## config.mk

```make
export PLATFORM = ihp-sg13g2
export DESIGN_NAME = alu_sweep_seq_flat
export DESIGN_NICKNAME = d
export VERILOG_FILES = /design/src/rtl/alu_sweep_pkg.sv /design/src/rtl/alu_sweep_seq_if.sv /design/src/rtl/alu_sweep_misr.sv /design/src/rtl/alu_sweep_seq.sv /design/src/flat_wrapper.sv
export SDC_FILE = /design/constraint.sdc
export NUM_CORES = 1
export LEC_CHECK = 0
export BUFFER_PORTS_ARGS = -buffer_cell sg13g2_buf_2
export CAP_MARGIN = 20
export CORE_MARGIN = 35
export CORE_UTILIZATION = 30
export CTS_BUF_LIST = sg13g2_buf_2
export CTS_CLUSTER_DIAMETER = 200
export DETAILED_ROUTE_END_ITERATION = 16
export PLACE_DENSITY_LB_ADDON = 0.08
export SLEW_MARGIN = 20
export SYNTH_ARGS = -nofsm -noshare
export SYNTH_HDL_FRONTEND = slang
export SYNTH_SLANG_ARGS = --single-unit
export TNS_END_PERCENT = 30
```

## constraint.sdc

```tcl
create_clock -name clk -period 1.9 [get_ports clk]
set_input_delay 0.095 -clock clk [delete_from_list [all_inputs] [get_ports clk]]
set_output_delay 0.095 -clock clk [all_outputs]
set_load 0.005 [all_outputs]
```

## src/rtl/alu_sweep_pkg.sv

```systemverilog
// Shared definitions for the ALU sweep sequencer: FSM state codes, sweep length,
// MISR taps, the default seed and the MISR step function.
package alu_sweep_pkg;

  localparam int unsigned SWEEP_OPCODES = 16;
  localparam logic [3:0]  LAST_OPCODE   = 4'(SWEEP_OPCODES - 1);
  localparam logic [31:0] DEFAULT_SEED  = 32'hFFFF_FFFF;

  localparam int unsigned MISR_TAP3 = 31;
  localparam int unsigned MISR_TAP2 = 21;
  localparam int unsigned MISR_TAP1 = 1;
  localparam int unsigned MISR_TAP0 = 0;

  typedef logic [1:0] state_t;
  localparam state_t StIdle    = 2'd0;
  localparam state_t StDrive   = 2'd1;
  localparam state_t StCapture = 2'd2;
  localparam state_t StDone    = 2'd3;

  // data = {cout, bout, result}; the flags fold into the two LSBs.
  function automatic logic [31:0] misr_next(logic [31:0] cur, logic [33:0] data);
    logic fb;
    fb = cur[MISR_TAP3] ^ cur[MISR_TAP2] ^ cur[MISR_TAP1] ^ cur[MISR_TAP0];
    return {cur[30:0], fb} ^ data[31:0] ^ {30'b0, data[33:32]};
  endfunction

endpackage

```

## src/rtl/alu_sweep_seq_if.sv

```systemverilog
// ALU-side bus of the sweep sequencer: stimulus towards the ALU, results back.
interface alu_sweep_seq_if;
  logic [31:0] alu_a;
  logic [31:0] alu_b;
  logic        alu_cin;
  logic        alu_bin;
  logic [3:0]  alu_opcode;
  logic        alu_en;
  logic [31:0] alu_result;
  logic        alu_cout;
  logic        alu_bout;

  modport master (
    output alu_a, alu_b, alu_cin, alu_bin, alu_opcode, alu_en,
    input  alu_result, alu_cout, alu_bout
  );

  modport slave (
    input  alu_a, alu_b, alu_cin, alu_bin, alu_opcode, alu_en,
    output alu_result, alu_cout, alu_bout
  );
endinterface

```

## src/rtl/alu_sweep_misr.sv

```systemverilog
// 32-bit MISR compacting 34-bit ALU samples; clr has priority over load_seed over shift.
module alu_sweep_misr
  import alu_sweep_pkg::*;
#(
  parameter logic [31:0] SEED = DEFAULT_SEED
) (
  input  logic        clk,
  input  logic        clr,
  input  logic        load_seed,
  input  logic        shift,
  input  logic [33:0] data,
  output logic [31:0] sig
);

  logic [31:0] sig_q;

  always_ff @(posedge clk) begin
    if (clr) begin
      sig_q <= '0;
    end else if (load_seed) begin
      sig_q <= SEED;
    end else if (shift) begin
      sig_q <= misr_next(sig_q, data);
    end
  end

  assign sig = sig_q;

endmodule

```

## src/rtl/alu_sweep_seq.sv

```systemverilog
// ALU self-test sequencer: sweeps all opcodes on one latched operand pair and folds
// each sample into a MISR. Optional trace port enabled by ALU_SWEEP_SEQ_TRACE_EN.
module alu_sweep_seq
  import alu_sweep_pkg::*;
#(
  parameter int unsigned SETTLE = 1,
  parameter logic [31:0] SEED   = DEFAULT_SEED
) (
  input  logic                   clk,
  input  logic                   rst,
  input  logic                   start,
  input  logic                   abort,
  input  logic [31:0]            a_in,
  input  logic [31:0]            b_in,
  input  logic                   cin_in,
  input  logic                   bin_in,
  alu_sweep_seq_if.master        alu,
  output logic                   busy,
  output logic                   done,
  output logic [31:0]            sig,
  output logic                   sig_valid
`ifdef ALU_SWEEP_SEQ_TRACE_EN
  ,
  output logic                   trace_valid,
  output logic [3:0]             trace_opcode,
  output logic [31:0]            trace_result,
  output logic [1:0]             trace_flags
`endif
);

  localparam logic [3:0] SettleLast = 4'(SETTLE - 1);

  state_t      state_q, state_d;
  logic [3:0]  cnt_q, cnt_d;
  logic [3:0]  opcode_q, opcode_d;
  logic        en_q, en_d;
  logic        busy_q, busy_d;
  logic        done_q, done_d;
  logic        sig_valid_q, sig_valid_d;
  logic [31:0] a_q, b_q;
  logic        cin_q, bin_q;
  logic        latch;
  logic        shift;

  always_comb begin
    state_d     = state_q;
    cnt_d       = cnt_q;
    opcode_d    = opcode_q;
    en_d        = en_q;
    busy_d      = busy_q;
    done_d      = 1'b0;
    sig_valid_d = sig_valid_q;
    latch       = 1'b0;
    shift       = 1'b0;

    case (state_q)
      StIdle: begin
        if (start && !abort) begin
          latch       = 1'b1;
          opcode_d    = '0;
          en_d        = 1'b1;
          busy_d      = 1'b1;
          sig_valid_d = 1'b0;
          cnt_d       = '0;
          state_d     = StDrive;
        end
      end
      StDrive: begin
        if (cnt_q == SettleLast) begin
          state_d = StCapture;
        end else begin
          cnt_d = cnt_q + 4'd1;
        end
      end
      StCapture: begin
        shift = 1'b1;
        // done/en/sig_valid are set on entry so they line up with the DONE cycle.
        if (opcode_q == LAST_OPCODE) begin
          state_d     = StDone;
          en_d        = 1'b0;
          busy_d      = 1'b0;
          done_d      = 1'b1;
          sig_valid_d = 1'b1;
        end else begin
          opcode_d = opcode_q + 4'd1;
          cnt_d    = '0;
          state_d  = StDrive;
        end
      end
      default: begin
        state_d = StIdle;
      end
    endcase

    if (abort && (state_q != StIdle)) begin
      state_d     = StIdle;
      en_d        = 1'b0;
      busy_d      = 1'b0;
      done_d      = 1'b0;
      sig_valid_d = 1'b0;
      shift       = 1'b0;
    end
  end

  always_ff @(posedge clk) begin
    if (rst) begin
      state_q     <= StIdle;
      cnt_q       <= '0;
      opcode_q    <= '0;
      en_q        <= 1'b0;
      busy_q      <= 1'b0;
      done_q      <= 1'b0;
      sig_valid_q <= 1'b0;
      a_q         <= '0;
      b_q         <= '0;
      cin_q       <= 1'b0;
      bin_q       <= 1'b0;
    end else begin
      state_q     <= state_d;
      cnt_q       <= cnt_d;
      opcode_q    <= opcode_d;
      en_q        <= en_d;
      busy_q      <= busy_d;
      done_q      <= done_d;
      sig_valid_q <= sig_valid_d;
      if (latch) begin
        a_q   <= a_in;
        b_q   <= b_in;
        cin_q <= cin_in;
        bin_q <= bin_in;
      end
    end
  end

  alu_sweep_misr #(
    .SEED(SEED)
  ) u_misr (
    .clk      (clk),
    .clr      (rst),
    .load_seed(latch),
    .shift    (shift),
    .data     ({alu.alu_cout, alu.alu_bout, alu.alu_result}),
    .sig      (sig)
  );

  assign alu.alu_a      = a_q;
  assign alu.alu_b      = b_q;
  assign alu.alu_cin    = cin_q;
  assign alu.alu_bin    = bin_q;
  assign alu.alu_opcode = opcode_q;
  assign alu.alu_en     = en_q;
  assign busy           = busy_q;
  assign done           = done_q;
  assign sig_valid      = sig_valid_q;

`ifdef ALU_SWEEP_SEQ_TRACE_EN
  logic        trace_valid_q;
  logic [3:0]  trace_opcode_q;
  logic [31:0] trace_result_q;
  logic [1:0]  trace_flags_q;

  // Registered copy of each capture, so the pulse lands one cycle after CAPTURE.
  always_ff @(posedge clk) begin
    if (rst) begin
      trace_valid_q  <= 1'b0;
      trace_opcode_q <= '0;
      trace_result_q <= '0;
      trace_flags_q  <= '0;
    end else begin
      trace_valid_q <= shift;
      if (shift) begin
        trace_opcode_q <= opcode_q;
        trace_result_q <= alu.alu_result;
        trace_flags_q  <= {alu.alu_cout, alu.alu_bout};
      end
    end
  end

  assign trace_valid  = trace_valid_q;
  assign trace_opcode = trace_opcode_q;
  assign trace_result = trace_result_q;
  assign trace_flags  = trace_flags_q;
`endif

endmodule

```

## src/flat_wrapper.sv

```systemverilog
// flat-port wrapper written by rule: the top's interface ports become plain ports
module alu_sweep_seq_flat import alu_sweep_pkg::*;
#(
  parameter int unsigned SETTLE = 1,
  parameter logic [31:0] SEED   = DEFAULT_SEED
)
  (clk, rst, start, abort, a_in, b_in, cin_in, bin_in, busy, done, sig, sig_valid, alu_alu_a, alu_alu_b, alu_alu_cin, alu_alu_bin, alu_alu_opcode, alu_alu_en, alu_alu_result, alu_alu_cout, alu_alu_bout);
  alu_sweep_seq_if alu_i ();
  input  logic clk;
  input  logic rst;
  input  logic start;
  input  logic abort;
  input  logic [31:0] a_in;
  input  logic [31:0] b_in;
  input  logic cin_in;
  input  logic bin_in;
  output logic busy;
  output logic done;
  output logic [31:0] sig;
  output logic sig_valid;
  output wire logic [$bits(alu_i.alu_a)-1:0] alu_alu_a;
  output wire logic [$bits(alu_i.alu_b)-1:0] alu_alu_b;
  output wire logic [$bits(alu_i.alu_cin)-1:0] alu_alu_cin;
  output wire logic [$bits(alu_i.alu_bin)-1:0] alu_alu_bin;
  output wire logic [$bits(alu_i.alu_opcode)-1:0] alu_alu_opcode;
  output wire logic [$bits(alu_i.alu_en)-1:0] alu_alu_en;
  input wire logic [$bits(alu_i.alu_result)-1:0] alu_alu_result;
  input wire logic [$bits(alu_i.alu_cout)-1:0] alu_alu_cout;
  input wire logic [$bits(alu_i.alu_bout)-1:0] alu_alu_bout;
  assign alu_alu_a = alu_i.alu_a;
  assign alu_alu_b = alu_i.alu_b;
  assign alu_alu_cin = alu_i.alu_cin;
  assign alu_alu_bin = alu_i.alu_bin;
  assign alu_alu_opcode = alu_i.alu_opcode;
  assign alu_alu_en = alu_i.alu_en;
  assign alu_i.alu_result = alu_alu_result;
  assign alu_i.alu_cout = alu_alu_cout;
  assign alu_i.alu_bout = alu_alu_bout;
  alu_sweep_seq #(.SETTLE(SETTLE), .SEED(SEED)) u_core (.clk(clk), .rst(rst), .start(start), .abort(abort), .a_in(a_in), .b_in(b_in), .cin_in(cin_in), .bin_in(bin_in), .alu(alu_i), .busy(busy), .done(done), .sig(sig), .sig_valid(sig_valid));
endmodule
```

## ihp-sg13g2_excerpts/config.mk

```make
# Excerpt of ihp-sg13g2/config.mk
# The design's config.mk overrides what is set with ?=.
export DONT_USE_CELLS += \
sg13g2_lgcp_1 \
sg13g2_sighold \
sg13g2_slgcp_1 \
sg13g2_dfrbp_2
export MIN_ROUTING_LAYER    ?= Metal2
export MAX_ROUTING_LAYER    ?= Metal5
```

## ihp-sg13g2_excerpts/tech.lef

```lef
# Excerpt of ihp-sg13g2/lef/sg13g2_tech.lef
LAYER Metal1
  TYPE ROUTING ;
  DIRECTION HORIZONTAL ;
  PITCH 0.42 ;
  WIDTH 0.16 ;
END Metal1
LAYER Metal2
  TYPE ROUTING ;
  DIRECTION VERTICAL ;
  PITCH 0.48 ;
  WIDTH 0.20 ;
END Metal2
LAYER Metal3
  TYPE ROUTING ;
  DIRECTION HORIZONTAL ;
  PITCH 0.42 ;
  WIDTH 0.20 ;
END Metal3
LAYER Metal4
  TYPE ROUTING ;
  DIRECTION VERTICAL ;
  PITCH 0.48 ;
  WIDTH 0.20 ;
END Metal4
LAYER Metal5
  TYPE ROUTING ;
  DIRECTION HORIZONTAL ;
  PITCH 0.42 ;
  WIDTH 0.20 ;
END Metal5
# Excerpt of ihp-sg13g2/lef/sg13g2_stdcell.lef
SITE CoreSite
  CLASS CORE ;
  SIZE 0.48 BY 3.78 ;
END CoreSite
```

## ihp-sg13g2_excerpts/setRC.tcl

```tcl
# Excerpt of ihp-sg13g2/setRC.tcl
# Resistance in kohm and capacitance in pF, per um of wire. Final timing uses extracted values instead.
set_layer_rc -layer Metal2 -resistance 2.53519E-03 -capacitance 1.69121E-04
set_layer_rc -layer Metal3 -resistance 1.54329E-03 -capacitance 1.82832E-04
set_layer_rc -layer Metal4 -resistance 6.31424E-04 -capacitance 1.66454E-04
set_layer_rc -layer Metal5 -resistance 6.84051E-04 -capacitance 8.57431E-05
set_wire_rc -signal -resistance 2.07259E-03 -capacitance 1.73072E-04
set_wire_rc -clock -resistance 2.48603E-03 -capacitance 1.44812E-04
```

## ihp-sg13g2_excerpts/cells.lib

```liberty
/* Excerpt of the cell library that the flow read, with its values unchanged. Cells: for some kinds
   of gate, the type with the most instances after synthesis (run 1). Some cells of the worst setup
   path after layout (run 1) are included. Delay tables are given for some arcs of that path, cut to
   the rows and columns near its slews and loads. The other tables are samples, cut to their first
   index points. Other cells, attributes and tables are omitted. */
/* ihp-sg13g2/lib/sg13g2_stdcell_typ_1p20V_25C.lib */
library (sg13g2_stdcell_typ_1p20V_25C) {
  delay_model : table_lookup;
  capacitive_load_unit (1,pf);
  leakage_power_unit : "1pW";
  time_unit : "1ns";
  voltage_unit : "1V";
  nom_temperature : 25;
  nom_voltage : 1.2;
  operating_conditions (sg13g2_stdcell_typ_1p20V_25C) {
    process : 1;
    temperature : 25;
    voltage : 1.2;
  }
  power_lut_template (POWER_7x7ds1) {
    variable_1 : input_transition_time;
    variable_2 : total_output_net_capacitance;
  }
  lu_table_template (TIMING_DELAY_7x7ds1) {
    variable_1 : input_net_transition;
    variable_2 : total_output_net_capacitance;
  }
  power_lut_template (passive_POWER_7x1ds1) {
    variable_1 : input_transition_time;
  }
  cell (sg13g2_a21oi_1) {
    area : 9.072;
    cell_leakage_power : 114.477;
    pin (Y) {
      direction : "output";
      function : "!((A1*A2)+B1)";
      timing () {
        related_pin : "A2";
        timing_sense : negative_unate;
        timing_type : combinational;
        cell_fall (TIMING_DELAY_7x7ds1) {
          index_1 ("0.0186, 0.0966");
          index_2 ("0.001, 0.0234, 0.039");
          values ( \
            "0.0437264, 0.138243, 0.202253", \
            "0.0725252, 0.175583, 0.240124" \
          );
        }
      }
    }
    pin (A1) {
      direction : "input";
      capacitance : 0.00301392;
      rise_capacitance : 0.00298592;
      fall_capacitance : 0.00304192;
    }
    pin (A2) {
      direction : "input";
      capacitance : 0.00304949;
      rise_capacitance : 0.00309582;
      fall_capacitance : 0.00300316;
    }
    pin (B1) {
      direction : "input";
      capacitance : 0.00287829;
      rise_capacitance : 0.0029488;
      fall_capacitance : 0.00280779;
    }
  }
  cell (sg13g2_buf_1) {
    area : 7.2576;
    pin (X) {
      direction : "output";
      function : "A";
      timing () {
        related_pin : "A";
        timing_sense : positive_unate;
        timing_type : combinational;
        cell_fall (TIMING_DELAY_7x7ds1) {
          index_1 ("0.0966, 0.174, 0.3294");
          index_2 ("0.001, 0.0234, 0.039, 0.0648");
          values ( \
            "0.0854813, 0.142136, 0.177085, 0.234525", \
            "0.105421, 0.163464, 0.198522, 0.256115", \
            "0.132725, 0.194589, 0.229552, 0.287209" \
          );
        }
      }
    }
    pin (A) {
      direction : "input";
      capacitance : 0.00226339;
      rise_capacitance : 0.00229273;
      fall_capacitance : 0.00223405;
    }
  }
  cell (sg13g2_dfrbpq_1) {
    area : 48.9888;
    cell_leakage_power : 510.516;
    pin (Q) {
      direction : "output";
      function : "IQ";
      timing () {
        related_pin : "CLK";
        timing_sense : non_unate;
        timing_type : rising_edge;
        cell_fall (TIMING_DELAY_7x7ds1) {
          index_1 ("0.0186, 0.0966");
          index_2 ("0.0234, 0.039");
          values ( \
            "0.209118, 0.243731", \
            "0.246853, 0.281603" \
          );
        }
      }
    }
    pin (CLK) {
      direction : "input";
      capacitance : 0.00276968;
      rise_capacitance : 0.00296935;
      fall_capacitance : 0.00253673;
      internal_power () {
        rise_power (passive_POWER_7x1ds1) {
          index_1 ("0.0186, 0.0966");
          values ( \
            "0.0110468, 0.0106605" \
          );
        }
      }
    }
    pin (D) {
      direction : "input";
      capacitance : 0.00141962;
      rise_capacitance : 0.00140953;
      fall_capacitance : 0.00142972;
    }
    pin (RESET_B) {
      direction : "input";
      capacitance : 0.00508666;
      rise_capacitance : 0.00509659;
      fall_capacitance : 0.00507838;
    }
    ff (IQ,IQN) {
      clear : "RESET_B'";
      clocked_on : "CLK";
      next_state : "D";
    }
  }
  cell (sg13g2_nand2_1) {
    area : 7.2576;
    cell_leakage_power : 81.2456;
    pin (Y) {
      direction : "output";
      function : "!(A*B)";
      timing () {
        related_pin : "B";
        timing_sense : negative_unate;
        timing_type : combinational;
        cell_rise (TIMING_DELAY_7x7ds1) {
          index_1 ("0.0186, 0.0966, 0.174");
          index_2 ("0.001, 0.0234, 0.039");
          values ( \
            "0.0264791, 0.090237, 0.133536", \
            "0.0522366, 0.133473, 0.178013", \
            "0.0659379, 0.1681, 0.217453" \
          );
        }
      }
      internal_power () {
        related_pin : "B";
        rise_power (POWER_7x7ds1) {
          index_1 ("0.0186, 0.0966");
          index_2 ("0.001, 0.0234");
          values ( \
            "0.00191815, 0.00206323", \
            "0.00176814, 0.00192937" \
          );
        }
      }
    }
    pin (A) {
      direction : "input";
      capacitance : 0.00288593;
      rise_capacitance : 0.00292764;
      fall_capacitance : 0.00284422;
    }
    pin (B) {
      direction : "input";
      capacitance : 0.00297812;
      rise_capacitance : 0.00309603;
      fall_capacitance : 0.0028602;
    }
  }
  cell (sg13g2_xnor2_1) {
    area : 14.5152;
    cell_leakage_power : 194.767;
    pin (Y) {
      direction : "output";
      function : "!(A^B)";
    }
    pin (A) {
      direction : "input";
      capacitance : 0.00562179;
      rise_capacitance : 0.00565498;
      fall_capacitance : 0.0055886;
    }
    pin (B) {
      direction : "input";
      capacitance : 0.00508831;
      rise_capacitance : 0.00510961;
      fall_capacitance : 0.00506701;
    }
  }
}
```

## After elaboration in Yosys (flattened, before gate mapping)

Index checks and enable logic that the tools add are counted.

- Register bits: 111
- Output and inout port bits: 106
- Word-level logic and storage cells: 65

- Add/sub/neg operators: 2
- Equal/unequal tests: 8
- Multiplexer cells: 23
- Bitwise gates (word level): 6
- Reduce and logical (&&, ||, !) cells: 15

Operators by type and width:

| kind | count |
|---|---|
| $mux 32 | 2 |
| $xor 32x2->32 | 1 |
| $xor 32x32->32 | 1 |
| $mux 4 | 4 |
| $pmux 4 s3 | 1 |
| $mux 1 | 9 |
| $add 4x1->4 const B | 2 |
| $pmux 4 s2 | 1 |
| $mux 2 | 3 |
| $ne 2x1->1 const B | 3 |
| $pmux 2 s3 | 1 |
| $reduce_and 3->1 | 2 |
| $reduce_bool 2->1 | 3 |
| $eq 4x4->1 const B | 1 |
| $logic_not 4->1 | 1 |
| $ne 2x2->1 const B | 2 |
| $pmux 1 s2 | 2 |
| $reduce_and 4->1 | 1 |
| $reduce_bool 3->1 | 1 |
| $reduce_or 3->1 | 1 |
| $xor 1x1->1 | 3 |
| $eq 2x1->1 const B | 1 |
| $eq 2x2->1 const B | 1 |
| $logic_and 1x1->1 | 2 |
| other kinds (5) | 5 |

## Longest topological paths before layout

Gate-level depths: netlist (run 1).

- Depth in word-level cells: 7
- Mapped depth: 8
- Gate-level depth less buffers: 4

## Hierarchy

Synthesis (run 1) repeated with hierarchy kept, for this count alone.

- Cells, all modules: 553
- Area total of the unflattened synthesis: 9,755.9 µm²

By module, submodules not included:

| module | times used | cells each | area an instance (µm²) | sequential area each (µm²) |
|---|---|---|---|---|
| alu_sweep_seq | 1 | 366 | 6,631.5 | 3,870.1 |
| alu_sweep_misr | 1 | 187 | 3,124.4 | 1,567.6 |

## Worst setup path before layout (run 1)

OpenSTA, ideal clock, no wires.

- Path type: reg2reg
- Start: register u_core.state_q[1]
- End: register u_core.a_q[10], in the netlist u_core.alu.alu_a[10]
- Setup time: 128 ps
- Data arrival time: 805 ps
- Data required time: 1,772 ps
- Slack: 967 ps
- Cell stages (with the launch flop): 9
- Buffers on the path: 4
- Cell sequence: dfrbpq_1 buf_8 nor2_2 and2_1 buf_8 buf_16 buf_16 nand2_2 a21oi_2

- Word-level cells in the longest chain between the ends: 2

RTL lines:

| what | RTL line | text |
|---|---|---|
| from (decl) | alu_sweep_seq.sv:33 | `state_t state_q, state_d;` |
| from (signal assigned) | alu_sweep_seq.sv:107 | `state_q <= StIdle;` |
| from (signal assigned) | alu_sweep_seq.sv:119 | `state_q <= state_d;` |
| $logic_not 2->1 | alu_sweep_seq.sv:56 | `case (state_q)` |
| $mux 1 | alu_sweep_seq.sv:56 |  |
| to (signal assigned) | alu_sweep_seq.sv:127 | `a_q <= a_in;` |
| to (decl) | alu_sweep_seq.sv:40 | `logic [31:0] a_q, b_q;` |

Every way passes these cells.
A chain may end at the register's enable or synchronous reset.

## Worst setup path in the final report (run 1)

- Start: register u_core.state_q[1]
- End: register u_core.b_q[4], in the netlist u_core.alu.alu_b[4]

- Word-level cells in the longest chain between the ends: 2

RTL lines:

| what | RTL line | text |
|---|---|---|
| $logic_not 2->1 | alu_sweep_seq.sv:56 |  |
| $mux 1 | alu_sweep_seq.sv:56 |  |
| to (signal assigned) | alu_sweep_seq.sv:128 | `b_q <= b_in;` |
| to (decl) | alu_sweep_seq.sv:40 |  |

Every way passes these cells.

## The excerpt's cells in the synthesized netlist (run 1)

Instances and area:

| cell type | count | total area (µm²) |
|---|---|---|
| dfrbpq_1 | 111 | 5,437.8 |
| nand2_1 | 109 | 791.1 |
| a21oi_1 | 51 | 462.7 |
| xnor2_1 | 37 | 537.1 |
| buf_1 | 14 | 101.6 |
| types not in the excerpt (26) | 199 | 2,485.7 |
| total | 521 | 9,815.9 |

## Cell delays on the worst setup path of the routed design (run 1)

Loads are pin plus wire capacitance. Wire resistance can move a delay away from a plain table lookup.

- Path type: reg2reg
- Launch clock arrival: 0.3720 ns

Arcs:

| cell type | arc | edges | wire delay to the input (ns) | slew at the input (ns) | load capacitance (pF) | arc delay (ns) |
|---|---|---|---|---|---|---|
| dfrbpq_1 | CLK -> Q | rise -> fall | 0.0000 | 0.0908 | 0.0253 | 0.2482 |
| nor2_2 | A -> Y | fall -> rise | 0.0002 | 0.0834 | 0.0283 | 0.1462 |
| nand2_1 | A -> Y | rise -> fall | 0.0002 | 0.1345 | 0.0372 | 0.2411 |
| buf_1 | A -> X | fall -> fall | 0.0013 | 0.2244 | 0.0453 | 0.2213 |
| buf_1 | A -> X | fall -> fall | 0.0022 | 0.1464 | 0.0347 | 0.1807 |
| nand2_1 | B -> Y | fall -> rise | 0.0004 | 0.1136 | 0.0035 | 0.0648 |
| a21oi_1 | A2 -> Y | rise -> fall | 0.0000 | 0.0456 | 0.0038 | 0.0657 |
| dlygate4sd3_1 | A -> X | fall -> fall | 0.0000 | 0.0449 | 0.0036 | 0.3827 |

- Data arrival time: 1.9270 ns
- Data required time: 2.1608 ns
- Slack: 0.2338 ns

==> key figures, run 1 <==
Clock tree
  – Clock Latency Late Sink: roughly 0.37 ns
  – # resized after CTS: 0
  – TritonCTS clock tree: done
  – Postcts setup bufs: 0
  – H-Tree Depth: 4
  – CTS sink cnt: 111
  – Root buffer cell: buf_2
  – Reg clk slew, reported paths: ~0.090 ns
  – Cts hold-fix bufs: just over 100
  – Num CTS Buffers: 17
  – CTS max path bufs: 2

Timing
  – Max-slew violation count: 0
  – Slew @ Worst Pin: 0.360 ns
  – Setup_tns: 0 ns
  – Pins over their fanout limit: 1
  – Final setup viols: 0
  – Final Hold Fails: 0
  – Slew margin rel.: a little under nine tenths
  – Tmin final: between 1.5 and 2 ns
  – Skew final: between 0.01 and 0.015 ns
  – Peak Freq: 600 MHz
  – RSZ-0062 raised after global routing: no
  – Final setup margin: 0.234 ns
  – Fin crit share: between 80% and 90%

Global routing
  – Grt Metal4 use: 0%
  – Metal2 usage in global routing: a little over an eighth
  – Most crowded layer after global routing: Metal2
  – Global-route wire length before repair: a little under 40 mm
  – Initial antenna violation count: 0
  – Vias in the first global route: approximately 5,200
  – Total GRT Usage: 5.67%
  – Largest net degree at the start of global routing: 17
  – Metal3 global-route usage: 9.63%
  – GR Overflow Total: 0

Synthesis
  – List of most frequent post-synthesis cells: dfrbpq_1, nand2_1, a21oi_1
  – Synthesized instance count: 521
  – Largest area contributor in the netlist: dfrbpq_1
  – Synth Flop Type: dfrbpq_1
  – #FFs+latches synth: approximately 110
  – Synth warnings: 1
  – Dominant cells by area after synthesis: dfrbpq_1, nand2_1, xnor2_1, a21oi_1, a21oi_2
  – Sequential cell area fraction in the yosys report: between 50% and 60%
  – Synth top area share: about 55%
  – Synthesized cell area: about 10000 µm²
  – Count of cell types in the netlist: 31
  – Count leader, synth: dfrbpq_1
  – Mean Syn Cell Area: about 19 µm²

Setup path
  – Critical path peak fanout: 7
  – Worst setup EP type: flop
  – CP Launch Type: flop
  – Critical-path cell list: nor2_2 > nand2_1 > buf_1 > buf_1 > nand2_1 > a21oi_1 > dlygate4sd3_1
  – Critical Path RT: approximately 2.2 ns
  – Max stage delay on crit path: 0.38 ns
  – Critical path's slowest cell: dlygate4sd3_1
  – Worst Path Class, Setup: reg2reg
  – WP data arrival: between 1.5 and 2 ns

Drt
  – Iteration-0 DRC Markers: between 200 and 250
  – Remaining DRCs: 0
  – Vias: 4,700
  – Final WL: around 27 mm
  – Per-cell routed wire length: 28.2 µm
  – Detailed Routing Iterations Pass 1: 4
  – Post-route ant nets: 0
  – Vias per inst: about 4.9

Placement
  – Dpl ws: between 0.5 and 0.6 ns
  – GP Congestion: between 0.5 and 0.6
  – IO buf count: between 200 and 250
  – Detailed placer's ending HPWL: ~22 mm
  – Placed Area: 12,200 µm²

Finish
  – Final Instance Area: between 10,000 and 15,000 µm²
  – Layout Nets: 1,074
  – Layout cell share with drive strength beyond 1: between 30% and 40%
  – Inserted Diodes: 0
  – Area grow syn2layout: 42.8%

Power and ir drop
  – Pleak: 1.21 µW
  – VDD IR-drop max: about 3 mV
  – Power per Cell Area: 327 nW/µm²

Run status
  – Failing checks: max-fanout violations
  – Run status: complete, but fails checks

Floorplan
  – IO Pins: 210
  – Initial Utilization: a little under a third
  – DIE AREA: ~63,000 µm²
  – CORE AREA: between 30,000 and 40,000 µm²
  – Die Span X: 251 µm
  – TAP cells: 0
  – Chip height: 251 µm
  – Site row count: between 40 and 50

Job
  – Max-cap violations: 0

Hold path
  – Min-Delay Path Class: in2reg
metrics by stage:
stage | hold slack, ns | utilization (%) | instances | power (µW)
global placement | 0.263 | 38.0 | 849 | 3860
floorplan | 0.194 | - | 631 | 3660
detailed placement | 0.265 | 38.0 | 849 | 3870
global route | 0.0706 | 43.7 | 969 | 4780
CTS | 0.0167 | 43.7 | 968 | 4650
finish | 0.128 | 43.7 | 969 | 4590
final timing paths:
kind,startpoint,to,slack (ns),cells past startpoint
max reg2reg,u_core.state_q[1],u_core.alu.alu_b[4],0.23,7
min reg2reg,u_core.alu.alu_b[10],u_core.alu.alu_b[10],0.31,2
min,alu_alu_result[0],u_core.u_misr.sig[0],0.13,5
max,u_core.state_q[1],u_core.alu.alu_b[4],0.23,7
worst max-delay path: cells and delay by family, from the launching register on:
family	cells	cell delay (ns)
buffers and inverters	3	0.78
AOI/OAI and AO/OA	1	0.07
and+or+nand+nor	3	0.45
DFF	1	0.25
cell type report:
type / instances / area [µm²]
clock buffers: 17 / 154
clock inverters: 1 / 5.44
fillers: 1976 / 18100
inverters: 33 / 180
multi-input cells: 335 / 3500
flip-flops and latches: 111 / 5440
tie cells: 111 / 806
repair buffers: 361 / 3930
layout by cell type (no fill, tap or decap), types with 31 or more instances in the layout:
master / Yosys / routed
buf_2: 4 / 231
dfrbpq_1: 111 / 111
tiehi: 1 / 111
nand2_1: 109 / 109
dlygate4sd3_1: 0 / 102
a21oi_1: 51 / 51
buf_1: 14 / 45
xnor2_1: 37 / 37
inv_1: 33 / 34
nand2_2: 31 / 31
routing by layer:
layer,wire (µm),vias up
Metal1,-,2597
Metal2,14300,2071
Metal3,13000,32
Metal4,152,0
Metal5,0,-
cell families after synthesis:
family | synth area share [%]
compound gates | 14.2
xor+xnor | 5.91
buf+inv | 8.91
flops | 55.4
mux | 0.388
other cells | 0.0739
simple gates | 15.1
registers in the layout, summed over array words and instances (netlist names):
register               cells
u_core.alu.alu_a          32
u_core.alu.alu_b          32
u_core.alu.alu_bin         1
u_core.alu.alu_cin         1
u_core.alu.alu_en          1
u_core.alu.alu_opcode      4
u_core.cnt_q               4
u_core.done                1
u_core.sig_valid           1
u_core.state_q             2
u_core.u_misr.sig         32
where the power goes:
group	internal [µW]	total (µW)	switching (µW)
combinational	333	600	267
clock	178	673	494
sequential	3260	3310	51.8
total	3770	4590	813
(Power assumes the default switching activity.)
==> run 2, diff against run 1 <==
- clock period: 1.9 -> 1.85 ns (I/O delays scaled with it)
==> key figures, run 2 (same netlist as run 1, synthesis figures left out) <==
Run status
  – Run status: complete, but fails checks
  – Failing checks: max-fanout violations

Finish
  – Inserted Diodes: 0 (unchanged)
  – Commonest non-fill, non-tap cells in the layout: buf_2, dfrbpq_1, tiehi
  – Post-Layout Cell Count: 969 (unchanged)
  – Area grow syn2layout: 42.8% (about the same)
  – Leading cell type in the layout, fill and taps excluded: buf_2
  – Layout Nets: 1,074 (unchanged)
  – Layout cell share with drive strength beyond 1: 31.1% (+0.31 points)

Floorplan
  – Chip height: 251 µm (unchanged)
  – Initial Utilization: 30.6% (unchanged)
  – Die Span X: 251 µm (unchanged)
  – DIE AREA: 62,900 µm² (unchanged)
  – IO Pins: 210 (unchanged)
  – Site row count: 47 (unchanged)
  – CORE AREA: 32,100 µm² (unchanged)
  – TAP cells: 0 (unchanged)

Setup path
  – Critical path peak fanout: 8 (+1)
  – Worst setup EP type: flop
  – CP Launch Type: flop
  – Worst Path Class, Setup: reg2reg
  – FF-to-FF path depth: 7 (unchanged)
  – WP data arrival: 1.83 ns (-0.10 ns)
  – Critical Path RT: 2.11 ns (-0.05 ns)

Timing
  – Setup_tns: 0 ns (unchanged)
  – Final setup viols: 0 (unchanged)
  – Slew @ Worst Pin: 0.375 ns (+0.0156 ns)
  – Pins over their fanout limit: 1 (unchanged)
  – Final Hold Fails: 0 (unchanged)
  – Fin crit share: 85.0% (-2.7 points)
  – Tmin final: 1.57 ns (-0.0941 ns)
  – RSZ-0062 raised after global routing: no
  – Skew final: 0.0129 ns (-0.0000124 ns)
  – Max-slew violation count: 0 (unchanged)
  – Final setup margin: 0.278 ns (+0.0441 ns)
  – Peak Freq: 636 MHz (+6.0%)
  – Slew margin rel.: 85.0% (-0.62 points)

Power and ir drop
  – VDD IR-drop max: 2.93 mV (-1.5%)
  – Pleak: 1.21 µW (+0.45%)
  – Total power: 4710 µW (+2.7%)
  – Power per Cell Area: 336 nW/µm² (+2.6%)

Clock tree
  – Root buffer cell: buf_2
  – CTS sink cnt: 111 (unchanged)
  – CTS max path bufs: 2 (unchanged)
  – TritonCTS clock tree: done
  – Num CTS Buffers: 17 (unchanged)
  – Reg clk slew, reported paths: 0.09 ns (about the same)
  – Clock Latency Late Sink: 0.37 ns (about the same)
  – Postcts setup bufs: 0 (unchanged)
  – H-Tree Depth: 4 (unchanged)

Drt
  – Iteration-0 DRC Markers: 298 (+31%)
  – Vias: 4,712 (+0.26%)
  – Per-cell routed wire length: 28.0 µm (-0.88%)
  – Final WL: 27.1 mm (-0.88%)
  – Post-route ant nets: 0 (unchanged)
  – Remaining DRCs: 0 (unchanged)
  – Vias per inst: 4.86 (+0.26%)
  – Detailed Routing Iterations Pass 1: 4 (unchanged)

Placement
  – Placed cells: 851 (+0.24%)
  – Detailed placer's ending HPWL: 22.3 mm (+1.1%)
  – Dpl ws: 0.567 ns (-0.0166 ns)
  – IO buf count: 209 (unchanged)
  – GP Congestion: 0.571 (-1.3%)

Global routing
  – Largest net degree at the start of global routing: 17 (unchanged)
  – Total GRT Usage: 5.67% (-0.0061 points)
  – Vias in the first global route: 5,227 (+0.35%)
  – Initial antenna violation count: 1 (+1)
  – GR Overflow Total: 0 (unchanged)
  – Global-route wire length before repair: 39.2 mm (+0.15%)

Job
  – Max-cap violations: 0 (unchanged)

Hold path
  – Min-Delay Path Class: in2reg
  – Hold path cells: 5 (unchanged)
[run 2: cell types whose count changed in the layout (fill, tap and decap cells not counted), sizes merged]
cell         change
buf              +2
dlygate4sd3      -2
[run 2: final timing paths]
kind | from | to | slack [ns]
worst max register to register | u_core.state_q[1] | u_core.alu.alu_b[9] | 0.28
worst min register to register | u_core.alu.alu_b[7] | u_core.alu.alu_b[7] | 0.31
worst max-delay path | u_core.state_q[1] | u_core.alu.alu_b[9] | 0.28
worst min-delay path | alu_alu_result[0] | u_core.u_misr.sig[0] | 0.15
[run 2: power by group]
group | switching (µW) | internal [µW]
Clock | 504 | 183
Sequential | 53.6 | 3350
Combinational | 273 | 344
Total | 831 | 3870
[run 2: repair_timing]
| action | CTS | global route |
|---|---|---|
| hold buffers | 99 | 1 |
| endpoints found under the hold margin | 99 | 2 |
| endpoints found under the setup margin | 0 | 0 |
| resized for setup | 0 | 0 |
[run 2: area by class of cell]
class	count	area [µm²]
sequential	111	5440
fill	1957	18000
clock inverter	1	5.44
tie	111	806
multi-input combinational	335	3500
inverter	33	180
clock buffer	17	154
timing repair buffer	361	3940
[run 2: per-layer routing]
metal   GRT usage [%]  wire (µm)
Metal5              0         14
Metal4              0        290
Metal3           9.50      12600
Metal2           13.6      14200
[run 2: worst max-delay path, stage by stage (launching register included)]
cell and delay [ns]:
dfrbpq_1 0.25, nor2_2 0.14, and2_1 0.26, buf_8 0.15, buf_1 0.14, nand2_1 0.08
a21oi_1 0.07, dlygate4sd3_1 0.37
[run 2: stage by stage]
step / cell area [µm²] / utilization, % / hold slack [ns]
after global placement: 12200 / 38.1 / 0.261
after detailed placement: 12200 / 38.1 / 0.264
after global routing: 14000 / 43.7 / 0.0911
after floorplan: 10600 / - / 0.192
after CTS: 14000 / 43.7 / 0.0158
final: 14000 / 43.7 / 0.147
